File: src/rtl/regfile_pkg.sv
// Shared types and helpers for the multiport register file.
package regfile_pkg;

    typedef enum logic {
        RF_CLEAR = 1'b0,
        RF_IDLE  = 1'b1
    } rf_state_t;

    // Number of entries addressed by an addr_w-bit address.
    function automatic int unsigned rf_depth(input int unsigned addr_w);
        return 32'd1 << addr_w;
    endfunction

endpackage

File: src/rtl/regfile_clear_ctrl.sv
// Clear sequencer: sweeps every entry to zero after reset or on request,
// then idles with ready high until the next clear request.
module regfile_clear_ctrl
    import regfile_pkg::*;
#(
    parameter int ADDR_W = 5
) (
    input  logic              clk,
    input  logic              rst,
    input  logic              clr_i,
    output logic              ready_o,
    output logic              clr_we_o,
    output logic [ADDR_W-1:0] clr_addr_o
);

    rf_state_t         state_q, state_d;
    logic [ADDR_W-1:0] cnt_q, cnt_d;

    // State and sweep counter registers; reset restarts the sweep from entry 0.
    always_ff @(posedge clk or posedge rst) begin
        if (rst) begin
            state_q <= RF_CLEAR;
            cnt_q   <= '0;
        end else begin
            state_q <= state_d;
            cnt_q   <= cnt_d;
        end
    end

    // Next-state and outputs; the last entry (all-ones address) ends the sweep.
    always_comb begin
        state_d    = state_q;
        cnt_d      = cnt_q;
        ready_o    = 1'b0;
        clr_we_o   = 1'b0;
        clr_addr_o = cnt_q;
        case (state_q)
            RF_CLEAR: begin
                clr_we_o = 1'b1;
                if (cnt_q == '1) begin
                    state_d = RF_IDLE;
                    cnt_d   = '0;
                end else begin
                    cnt_d = cnt_q + ADDR_W'(1);
                end
            end
            RF_IDLE: begin
                ready_o = 1'b1;
                if (clr_i) begin
                    state_d = RF_CLEAR;
                    cnt_d   = '0;
                end
            end
            default: begin
                state_d = RF_CLEAR;
                cnt_d   = '0;
            end
        endcase
    end

endmodule

File: src/rtl/multiport_register_file.sv
// Multiport register file: NUM_RD async read ports, NUM_WR sync write ports,
// optional hardwired-zero entry 0, hardware clear sweep and write-conflict flag.
// Optional feature: define RF_BYPASS_EN for write-first (same-cycle) read bypass;
// undefined gives read-first behaviour.
module multiport_register_file
    import regfile_pkg::*;
#(
    parameter int DATA_W   = 32,
    parameter int ADDR_W   = 5,
    parameter int NUM_RD   = 2,
    parameter int NUM_WR   = 1,
    parameter int ZERO_REG = 1
) (
    input  logic                     clk,
    input  logic                     rst,
    input  logic                     clr,
    input  logic [NUM_RD*ADDR_W-1:0] ra,
    output logic [NUM_RD*DATA_W-1:0] rd,
    input  logic [NUM_WR-1:0]        we,
    input  logic [NUM_WR*ADDR_W-1:0] wa,
    input  logic [NUM_WR*DATA_W-1:0] wd,
    output logic                     ready,
    output logic                     wr_conflict
);

    localparam int unsigned DEPTH = rf_depth(ADDR_W);

    logic [DATA_W-1:0] mem_q [DEPTH];
    logic              clr_we;
    logic [ADDR_W-1:0] clr_addr;
    logic [NUM_WR-1:0] wr_ok;
    logic              conflict_d;
    logic              wr_conflict_q;

    regfile_clear_ctrl #(
        .ADDR_W (ADDR_W)
    ) u_clear_ctrl (
        .clk        (clk),
        .rst        (rst),
        .clr_i      (clr),
        .ready_o    (ready),
        .clr_we_o   (clr_we),
        .clr_addr_o (clr_addr)
    );

    // Qualify each write port: only in IDLE, and never to a hardwired-zero entry 0.
    always_comb begin
        wr_ok = '0;
        for (int unsigned j = 0; j < NUM_WR; j++) begin
            wr_ok[j] = we[j] && ready &&
                       !((ZERO_REG != 0) && (wa[j*ADDR_W +: ADDR_W] == '0));
        end
    end

    // Flag any pair of qualified write ports that target the same entry.
    always_comb begin
        conflict_d = 1'b0;
        for (int unsigned j = 0; j < NUM_WR; j++) begin
            for (int unsigned k = j + 1; k < NUM_WR; k++) begin
                if (wr_ok[j] && wr_ok[k] &&
                    (wa[j*ADDR_W +: ADDR_W] == wa[k*ADDR_W +: ADDR_W])) begin
                    conflict_d = 1'b1;
                end
            end
        end
    end

    // Conflict flag holds for exactly the cycle after the colliding writes.
    always_ff @(posedge clk or posedge rst) begin
        if (rst) begin
            wr_conflict_q <= 1'b0;
        end else begin
            wr_conflict_q <= conflict_d;
        end
    end

    assign wr_conflict = wr_conflict_q;

    // Storage update: the sweep owns the array while clearing; otherwise ports are
    // applied in ascending order so the highest-index port wins on collisions.
    always_ff @(posedge clk) begin
        if (clr_we) begin
            mem_q[clr_addr] <= '0;
        end else begin
            for (int unsigned j = 0; j < NUM_WR; j++) begin
                if (wr_ok[j]) begin
                    mem_q[wa[j*ADDR_W +: ADDR_W]] <= wd[j*DATA_W +: DATA_W];
                end
            end
        end
    end

    // Read muxes: zero while clearing or for hardwired entry 0; optional write-first bypass.
    always_comb begin
        rd = '0;
        for (int unsigned i = 0; i < NUM_RD; i++) begin
            rd[i*DATA_W +: DATA_W] = mem_q[ra[i*ADDR_W +: ADDR_W]];
`ifdef RF_BYPASS_EN
            for (int unsigned j = 0; j < NUM_WR; j++) begin
                if (wr_ok[j] && (wa[j*ADDR_W +: ADDR_W] == ra[i*ADDR_W +: ADDR_W])) begin
                    rd[i*DATA_W +: DATA_W] = wd[j*DATA_W +: DATA_W];
                end
            end
`endif
            if (!ready || ((ZERO_REG != 0) && (ra[i*ADDR_W +: ADDR_W] == '0))) begin
                rd[i*DATA_W +: DATA_W] = '0;
            end
        end
    end

endmodule
File: config.mk
export PLATFORM = ihp-sg13g2
export DESIGN_NAME = multiport_register_file
export DESIGN_NICKNAME = d
export VERILOG_FILES = /design/src/rtl/regfile_pkg.sv /design/src/rtl/regfile_clear_ctrl.sv /design/src/rtl/multiport_register_file.sv
export SDC_FILE = /design/constraint.sdc
export NUM_CORES = 1
export LEC_CHECK = 0
export BUFFER_PORTS_ARGS = -buffer_cell sg13g2_buf_2
export CAP_MARGIN = 15
export CORE_MARGIN = 25
export CORE_UTILIZATION = 44
export CTS_CLUSTER_DIAMETER = 60
export DETAILED_ROUTE_END_ITERATION = 7
export GPL_TIMING_DRIVEN = 0
export PLACE_DENSITY = 0.58
export SLEW_MARGIN = 20
export SYNTH_ARGS = -nofsm -noshare
export SYNTH_HDL_FRONTEND = slang
export SYNTH_SLANG_ARGS = --single-unit
File: constraint.sdc
create_clock -name clk -period 3.12 [get_ports clk]
set_clock_uncertainty 0.2 [all_clocks]
set_input_delay 0.468 -clock clk [delete_from_list [all_inputs] [get_ports clk]]
set_output_delay 0.468 -clock clk [all_outputs]
set_load 0.05 [all_outputs]
==> results.toml, run 1 <==
[worst_setup_path]
crit_arrival_ns = 2.44
critPathKind = "in -> out"
crit_fanout = 8
critPathBufInv = 5
cp_slowest_cell = "buf_1"
crit_family = "buffers and inverters"
slowest_delay_ns = 0.39
cp_cell_sequence = "buf_1, inv_1, buf_1, buf_1, o21ai_1, a221oi_1, a221oi_1, buf_4"
worstSetupEndpointType = "output pin"
cp_data_required_time_ns = 2.45
crit_top_cell = "buf_1"
start_kind = "input pin"

[timing]
min_period_ns = 3.11
max_freq_mhz = 321
setup_violations = 0
rsz0062_at_grt = "yes"
drv_fanout = 2
fin_tns_setup_ns = 0
worst_slack_ns = 0.00938
hold_viol = 0
max_slew_margin = 0.727
min_period_over_period = 0.997
worst_pin_slew_ns = 0.685
finalMaxSlewViolations = 0

[floorplan]
dieWidth_um = 538
tap_cells = 0
fp.dieH_um = 538
initial_utilization = 0.444
io_pins = 117
core_area_um2 = 235000
die-area_um2 = 289000
placementRows = 128

[job]
maxCapViolations = 0

[logic_synthesis]
synth-xor-area-share = 0
ys_ff_latch = 1030
synth_comb_area_leader = "multiplexers"
synth-compound-area-share = 0.0651
synth.top_cells.by_area = "dfrbpq_1 48%, mux2_1 23%, mux4_1 12%, buf_8 2.4%, buf_2 2.4%"
synth-simple-area-share = 0.0382
avgSynthCellArea_um2 = 24.2
yosysTopAreaCellShare = 0.482
synth_ff_type = "dfrbpq_1"
yosysWarnings = 1
synth_mux_area_frac = 0.345
syn_area_um2 = 105000
yosysTopAreaCell = "dfrbpq_1"
ys_types = 33
syn_inst = 4316
seq_area_frac_synth = 0.482

[placed_design]
gp_congestion = 0.542
dp.final_hpwl_mm = 307
port_buffers = 101
placed_area_um2 = 116000
dp_slack_ns = -2.08

[layout]
areaGrowthSynthToFinish_pct = 24.7
layout_commonest_cell = "mux2_1"
drive_above_1_share = 0.172
final_cell_mix = "1314 x mux2_1, 1030 x dfrbpq_1, 1024 x tiehi"
design_area_um2 = 130000
layout.nets = 6144

[clock_network]
path_clk_slew_ns = 0.03
clockBufferDepth = 4
insertion_delay_ns = 0.43
cts_buffers = 201
tritoncts = "built"
cts_root_buf = "buf_16"
cts_sinks = 1030
cts_max_level = 5

[drt]
drtPass1Iterations = 5
vias = 44700
drt_iter0_markers = 4491
wl_mm = 380
vias_per_cell = 7.23
drt.antenna.violating_nets = 0
drc = 0
dr_wl_metal4_mm = 34.8
metal2Wirelength_mm = 169
wl_per_cell_um = 61.5
wl_metal3_mm = 171

[global_routing]
globalRouteTotalUtil = 0.165
grt_first_pass_wirelength_mm = 487
antenna_found_initial = 4
grt_max_degree = 17
overflow = 0
grt_pass1_vias = 42900

[power]
p_per_area_nw_per_um2 = 311
vdd_drop_max_mv = 5.92
leakage_nw = 7600

[status]
violations = "fanout limit"
status = "finished with violations"

[worst_hold_path]
hold_path_class = "reg -> reg"
-- power breakdown --
part           switching [mW]  internal (mW)
sequential              0.326           18.8
combinational            2.93           2.90
clock                    5.01           10.5
total                    8.27           32.2
-- final timing paths --
kind	startpoint	endpoint	slack [ns]	cells after the start
min in group asynchronous	rst	u_clear_ctrl.clr_addr_o[4]	0.18	2
max reg2reg	u_clear_ctrl.state_q	mem_q[10][18]	0.46	11
max in group asynchronous	rst	u_clear_ctrl.clr_addr_o[3]	2.52	2
max	ra[9]	rd[49]	0.009	8
min	mem_q[0][13]	mem_q[0][13]	0.08	1
min reg2reg	mem_q[0][13]	mem_q[0][13]	0.08	1
-- flip-flops by register name, indices dropped and copies added, names as in the netlist --
name and count:
u_clear_ctrl.state_q 1, u_clear_ctrl.clr_addr_o 5, mem_q 1024
-- synthesized netlist by cell type (all sizes together), types with 47 or more instances --
cell type and n:
or2 47, nand2b 69, dfrbpq 1030, buf 535, nor2b 117, a221oi 152, nand2 77, and2 69
nor2 50, o21ai 264, mux2 1317, mux4 320, a21oi 209
-- cell type report --
type | count | area [um^2]
plain buffers | 531 | 8220
repair buffers | 555 | 6730
clock buffers | 231 | 10200
inverters | 10 | 56.2
tie cells | 1025 | 7440
multi-input cells | 2739 | 46900
flip-flops and latches | 1030 | 50500
fillers | 12000 | 105000
clock inverters | 52 | 377
diodes | 2 | 10.9
-- what timing repair did --
action	in CTS	in global routing
setup buffers	16	18
setup endpoints to repair	64	47
gates resized for setup	524	85
hold buffers	1	0
pin swaps	58	42
hold endpoints to repair	2	0
gates cloned	0	0
-- metal layers --
layer	up-vias	part of all wire	global-route usage
Metal1	19800	-	-
Metal2	22000	0.45	0.366
Metal3	2562	0.45	0.271
Metal4	242	0.092	0.0294
Metal5	-	0.013	0.00561
-- per-stage QoR --
step            util  cells  hold slack (ns)  total power [mW]
5_1_grt        0.554   6173           0.0737              41.2
6_report       0.554   6175           0.0844              40.5
3_5_place_dp   0.492   5860           0.0774              24.8
3_3_place_gp   0.480   5440           0.0738              24.4
4_1_cts        0.550   6158           0.0669              40.2
2_1_floorplan      -   5339           0.0643              22.9
-- cell families (layout without fill, tap and decap cells) --
| logic type | Yosys count | after routing |
|---|---|---|
| and+or+nand+nor | 452 | 452 |
| DFF | 1030 | 1030 |
| other | 2 | 1027 |
| buffers and inverters | 545 | 1379 |
| muxes | 1637 | 1637 |
| AOI/OAI and AO/OA | 650 | 650 |
Power figures use the tool's default switching activity.
==> inputs of run 2 (changes only) <==
Settings changed: CORE_UTILIZATION 44 to 40, GPL_TIMING_DRIVEN 0 to not set, HOLD_SLACK_MARGIN set to 0.06, PLACE_DENSITY 0.58 to 0.53.
==> run 2 against run 1 <==
Critical path type unchanged. Fmax is 5.0% higher. The flow still finishes with violations (fanout limit). Hold slack worse by 0.00071 ns. Combinational power is 18% lower. Utilization is 7.4 points lower. Wire length is 26% lower. Register-to-register slack better by 0.13 ns. Largest cell class unchanged. Power is 1.8% lower.
==> results.toml, run 2 (same netlist as run 1, synthesis figures left out) <==
[clock_network]
cts_root_buf = "buf_16"
cts_sinks = 1030
clockBufferDepth = 4
cts_buffers = 209
insertion_delay_ns = 0.43
post-cts-setup-buffers = 0
tritoncts = "built"
cts_max_level = 5
path_clk_slew_ns = 0.02

[status]
status = "finished with violations"
violations = "fanout limit"

[layout]
layout_commonest_cell = "mux2_1"
drive_above_1_share = 0.122
multi_input_area_um2 = 46900
regMostFlops = "mem_q"
final_core_util = 0.480
largest_reg_flops = 1024
instances_no_fill = 5976
antennaDiodeCount = 0
layout.nets = 5944
design_area_um2 = 124000
final_cell_mix = "1316 x mux2_1, 1030 x dfrbpq_1, 1024 x tiehi"
fillCellCount = 14300
ff_latch_area_um2 = 50500
areaGrowthSynthToFinish_pct = 18.7

[drt]
wl_per_cell_um = 46.8
drtPass1Iterations = 6
top_layer = "Metal5"
vias = 39100
vias_per_cell = 6.54
dr_wl_metal4_mm = 6.48
drt_iter0_markers = 2213
metal2Wirelength_mm = 142
wl_metal3_mm = 131
wl_mm = 279
drc = 0
drt.antenna.violating_nets = 0

[timing]
max_freq_mhz = 338
fin_hold_ws_ns = 0.0837
hold_viol = 0
setup_violations = 0
worst_pin_slew_ns = 0.684
min_period_ns = 2.96
finalMaxSlewViolations = 0
min_period_over_period = 0.949
rsz0062_at_grt = "yes"
max_slew_margin = 0.727
drv_fanout = 1

[global_routing]
grt_first_pass_wirelength_mm = 386
overflow = 0
grt_pass1_vias = 41300
globalRouteTotalUtil = 0.113
antenna_found_initial = 4
grt_max_degree = 17

[floorplan]
tap_cells = 0
dieWidth_um = 561
initial_utilization = 0.404
fp.dieH_um = 561
core_area_um2 = 259000
io_pins = 117
placementRows = 134
die-area_um2 = 315000

[worst_hold_path]
hold_path_class = "reg -> reg"

[power]
power.total_mw = 39.8
vdd_drop_max_mv = 9.64
p_per_area_nw_per_um2 = 321
leakage_nw = 9260

[placed_design]
placed_area_um2 = 113000
dp.final_hpwl_mm = 212
dp_cells = 5679
port_buffers = 115
gp_congestion = 0.477

[worst_setup_path]
critPathKind = "in -> out"
crit_fanout = 8
crit_arrival_ns = 2.29
worstSetupEndpointType = "output pin"
cp_data_required_time_ns = 2.45
start_kind = "input pin"

[job]
maxCapViolations = 0
==> run 2: cell count changes in the layout (fill, tap and decap cells not counted), sizes merged <==
cell         change
antennanp        -2
inv              -2
buf            -197
dlygate4sd3      +2
==> run 2: where the power goes <==
| part | internal (mW) | switching, mW |
|---|---|---|
| clock | 10.9 | 4.96 |
| combinational | 2.33 | 2.45 |
| sequential | 18.8 | 0.341 |
| total | 32.0 | 7.75 |
==> run 2: worst paths after layout <==
kind | to | cells after the start | slack (ns) | from
min in group asynchronous | u_clear_ctrl.clr_addr_o[0] | 2 | 0.18 | rst
max in group asynchronous | u_clear_ctrl.clr_addr_o[3] | 2 | 2.52 | rst
hold / removal | mem_q[0][28] | 1 | 0.08 | mem_q[0][28]
hold reg to reg | mem_q[0][28] | 1 | 0.08 | mem_q[0][28]
setup reg to reg | mem_q[21][6] | 7 | 0.59 | u_clear_ctrl.state_q
setup / recovery | rd[59] | 10 | 0.16 | ra[6]
==> run 2: worst max-delay path: stages <==
cell	delay [ns]
buf_2	0.16
buf_2	0.19
buf_2	0.16
buf_1	0.30
mux4_1	0.20
mux2_1	0.11
nand2_1	0.05
a221oi_1	0.31
buf_2	0.17
buf_2	0.15
==> run 2: timing repair <==
item                       4_1_cts  5_1_grt
hold endpoints to repair         6        3
resized for setup                3        5
setup endpoints to repair        2        5
hold buffers                     2        1
pin swaps                        1        2
==> run 2: area by class of cell <==
type,count,share of cell area
Sequential cell,1030,0.406
Multi-Input combinational cell,2739,0.378
Clock buffer,244,0.0847
Timing Repair Buffer,878,0.0678
Tie cell,1025,0.0599
Clock inverter,50,0.00302
Inverter,10,0.000438
==> run 2: per-stage QoR <==
stage | setup slack [ns] | TNS, ns
after floorplan | 0.682 | 0
after global placement | 0.0917 | 0
after detailed placement | -0.175 | -0.175
after CTS | 0.0551 | 0
after global routing | -0.00553 | -0.00553
final | 0.158 | 0
==> run 2: layer usage <==
| layer | track usage | vias to the layer above |
|---|---|---|
| Metal3 | 0.192 | 752 |
| Metal5 | 0.000118 | - |
| Metal4 | 0.00181 | 10 |
| Metal2 | 0.263 | 18900 |
| Metal1 | - | 19400 |
==> inputs of run 3 (changes only) <==
Settings changed: ABC_AREA set to 1, CAP_MARGIN 15 to 5, PLACE_DENSITY 0.53 to 0.55.
==> run 3 against run 2 <==
Design area up 15%. Clock power up 3%. The run still ends with fanout limit unresolved. Synthesized area up 16%. Largest cell class is now multi-input gates.
==> results.toml, run 3 <==
[status]
status = "finished with violations"
violations = "fanout limit"

[clock_network]
clockBufferDepth = 4
cts_sinks = 1030
cts_buffers = 212
path_clk_slew_ns = 0.02
cts_max_level = 5
cts_root_buf = "buf_16"
post-cts-setup-buffers = 0
tritoncts = "built"
insertion_delay_ns = 0.44

[layout]
regMostFlops = "mem_q"
areaGrowthSynthToFinish_pct = 16.9
layout_commonest_cell = "nand2_1"
design_area_um2 = 142000
drive_above_1_share = 0.104
instances_no_fill = 11100
fillCellCount = 18800
largest_reg_flops = 1024
final_cell_mix = "2349 x nand2_1, 1548 x nand3_1, 1089 x buf_1"
antennaDiodeCount = 0
layout.nets = 11100

[global_routing]
grt_first_pass_wirelength_mm = 559
overflow = 0
grt_max_degree = 17
antenna_found_initial = 8
globalRouteTotalUtil = 0.138
grt_pass1_vias = 66100

[power]
p_int_mw = 35.9
swShare = 0.301
pwr-share-seq = 0.436
combPwrFrac = 0.246
leakage_nw = 10600
p_per_area_nw_per_um2 = 361
clockPowerShare = 0.318
vdd_drop_max_mv = 23.3
p_sw_mw = 15.4

[floorplan]
initial_utilization = 0.403
dieWidth_um = 602
fp.dieH_um = 602
io_pins = 117
core_area_um2 = 302000
placementRows = 145
tap_cells = 0
die-area_um2 = 362000

[worst_setup_path]
cp_slowest_cell = "buf_1"
slowest_delay_ns = 0.25
crit_arrival_ns = 2.35
cp_data_required_time_ns = 2.45
start_kind = "input pin"
cp_cell_sequence = "buf_2, inv_1, buf_1, buf_2, buf_1, buf_1, a21oi_1, o21ai_1, nand3_1, nand3_1, nand2_1, nor2b_2, buf_8, buf_2"
critPathBufInv = 8
crit_family = "buffers and inverters"
r2r-start = "u_clear_ctrl.state_q"
critPathKind = "in -> out"
worstSetupEndpointType = "output pin"
cp-startpoint = "ra[2]"
crit_fanout = 8

[timing]
max_slew_margin = 0.578
worst_pin_slew_ns = 1.06
fin_tns_setup_ns = 0
max_freq_mhz = 332
finalMaxSlewViolations = 0
setup_violations = 0
hold_viol = 0
min_period_ns = 3.01
drv_fanout = 1
rsz0062_at_grt = "no"
fin_hold_ws_ns = 0.0648
min_period_over_period = 0.966

[placed_design]
gp_congestion = 0.532
placed_area_um2 = 131000
dp_cells = 10800
port_buffers = 115
dp.final_hpwl_mm = 315

[drt]
drt_iter0_markers = 5653
dr_wl_metal4_mm = 30.0
vias_per_cell = 6.24
vias = 69300
drt.antenna.violating_nets = 0
top_layer = "Metal5"
metal2Wirelength_mm = 180
wl_mm = 399
drtPass1Iterations = 5
wl_per_cell_um = 35.9
drc = 0
wl_metal3_mm = 187

[logic_synthesis]
ys_types = 31
synth_most_common_cell = "nand2_1"
syn_area_um2 = 122000
synth_ff_type = "dfrbpq_1"
yosysWarnings = 1
syn_inst = 9014
yosysTopAreaCellShare = 0.414
synth_common_cells = "2349 x nand2_1, 1548 x nand3_1, 1030 x dfrbpq_1"
avgSynthCellArea_um2 = 13.5
synth.top_cells.by_area = "dfrbpq_1 41%, nand2_1 14%, nand3_1 12%, a21oi_1 7.3%, o21ai_1 6.2%"
yosysTopAreaCell = "dfrbpq_1"
ys_ff_latch = 1030
seq_area_frac_synth = 0.414

[worst_hold_path]
hold_path_class = "reg -> reg"
hold_start = "u_clear_ctrl.clr_addr_o[2]"

[job]
maxCapViolations = 0
## run 3: changes by cell type after synthesis, moves of 102 or more
cell	previous run	this run
mux2_1	1316	2
buf_8	105	282
nor2_1	29	341
inv_1	10	521
buf_1	87	189
nand2_1	76	2349
a21oi_1	208	984
mux4_1	320	0
nand2_2	1	233
a221oi_1	152	0
nand3_1	4	1548
o21ai_1	264	831
## run 3: power groups by stage
stage | combinational, mW | sequential (mW) | clock [mW]
3_5_place_dp | 12.4 | 22.5 | 0
2_1_floorplan | 9.57 | 22.1 | 0
4_1_cts | 12.4 | 22.4 | 16.3
5_1_grt | 13.7 | 22.6 | 16.9
3_3_place_gp | 12.3 | 22.5 | 0
6_report | 12.6 | 22.4 | 16.3
## run 3: cell type report
| type | count | area (um^2) | area share |
|---|---|---|---|
| Sequential cell | 1030 | 50500 | 0.354 |
| Timing Repair Buffer | 1696 | 15500 | 0.109 |
| Multi-Input combinational cell | 6518 | 54900 | 0.386 |
| Clock buffer | 246 | 10700 | 0.0753 |
| Clock inverter | 67 | 512 | 0.00359 |
| Inverter | 524 | 2870 | 0.0201 |
| Tie cell | 1025 | 7440 | 0.0523 |
## run 3: final timing paths
| kind | to | slack [ns] | cells past startpoint |
|---|---|---|---|
| min reg2reg | u_clear_ctrl.clr_addr_o[2] | 0.06 | 1 |
| max in group asynchronous | u_clear_ctrl.clr_addr_o[3] | 2.16 | 3 |
| min in group asynchronous | u_clear_ctrl.clr_addr_o[2] | 0.54 | 3 |
| min | u_clear_ctrl.clr_addr_o[2] | 0.06 | 1 |
| max | rd[29] | 0.11 | 14 |
| max reg2reg | mem_q[11][6] | 0.48 | 12 |
## run 3: stage by stage
stage	util	setup slack (ns)	total power, mW
2_1_floorplan	-	0.875	31.7
3_3_place_gp	0.434	-0.0647	34.8
3_5_place_dp	0.434	-0.0935	34.9
4_1_cts	0.471	0.0260	51.1
5_1_grt	0.471	0.00316	53.1
6_report	0.471	0.107	51.3
## run 3: routing by layer
metal,vias up,track usage
Metal5,-,0.00107
Metal4,135,0.0101
Metal3,3410,0.237
Metal2,32400,0.313
Metal1,33400,-
## run 3: logic make-up after synthesis
logic type	share of synthesized area
buffers and inverters	0.135
other	0.000119
AOI/OAI and AO/OA	0.138
DFF	0.414
muxes	0.000298
and+or+nand+nor	0.312
## run 3: what timing repair did
| item | 4_1_cts | 5_1_grt |
|---|---|---|
| hold buffers | 2 | 0 |
| setup endpoints to repair | 6 | 21 |
| endpoints found under the hold margin | 12 | 0 |
| gates resized for setup | 3 | 17 |
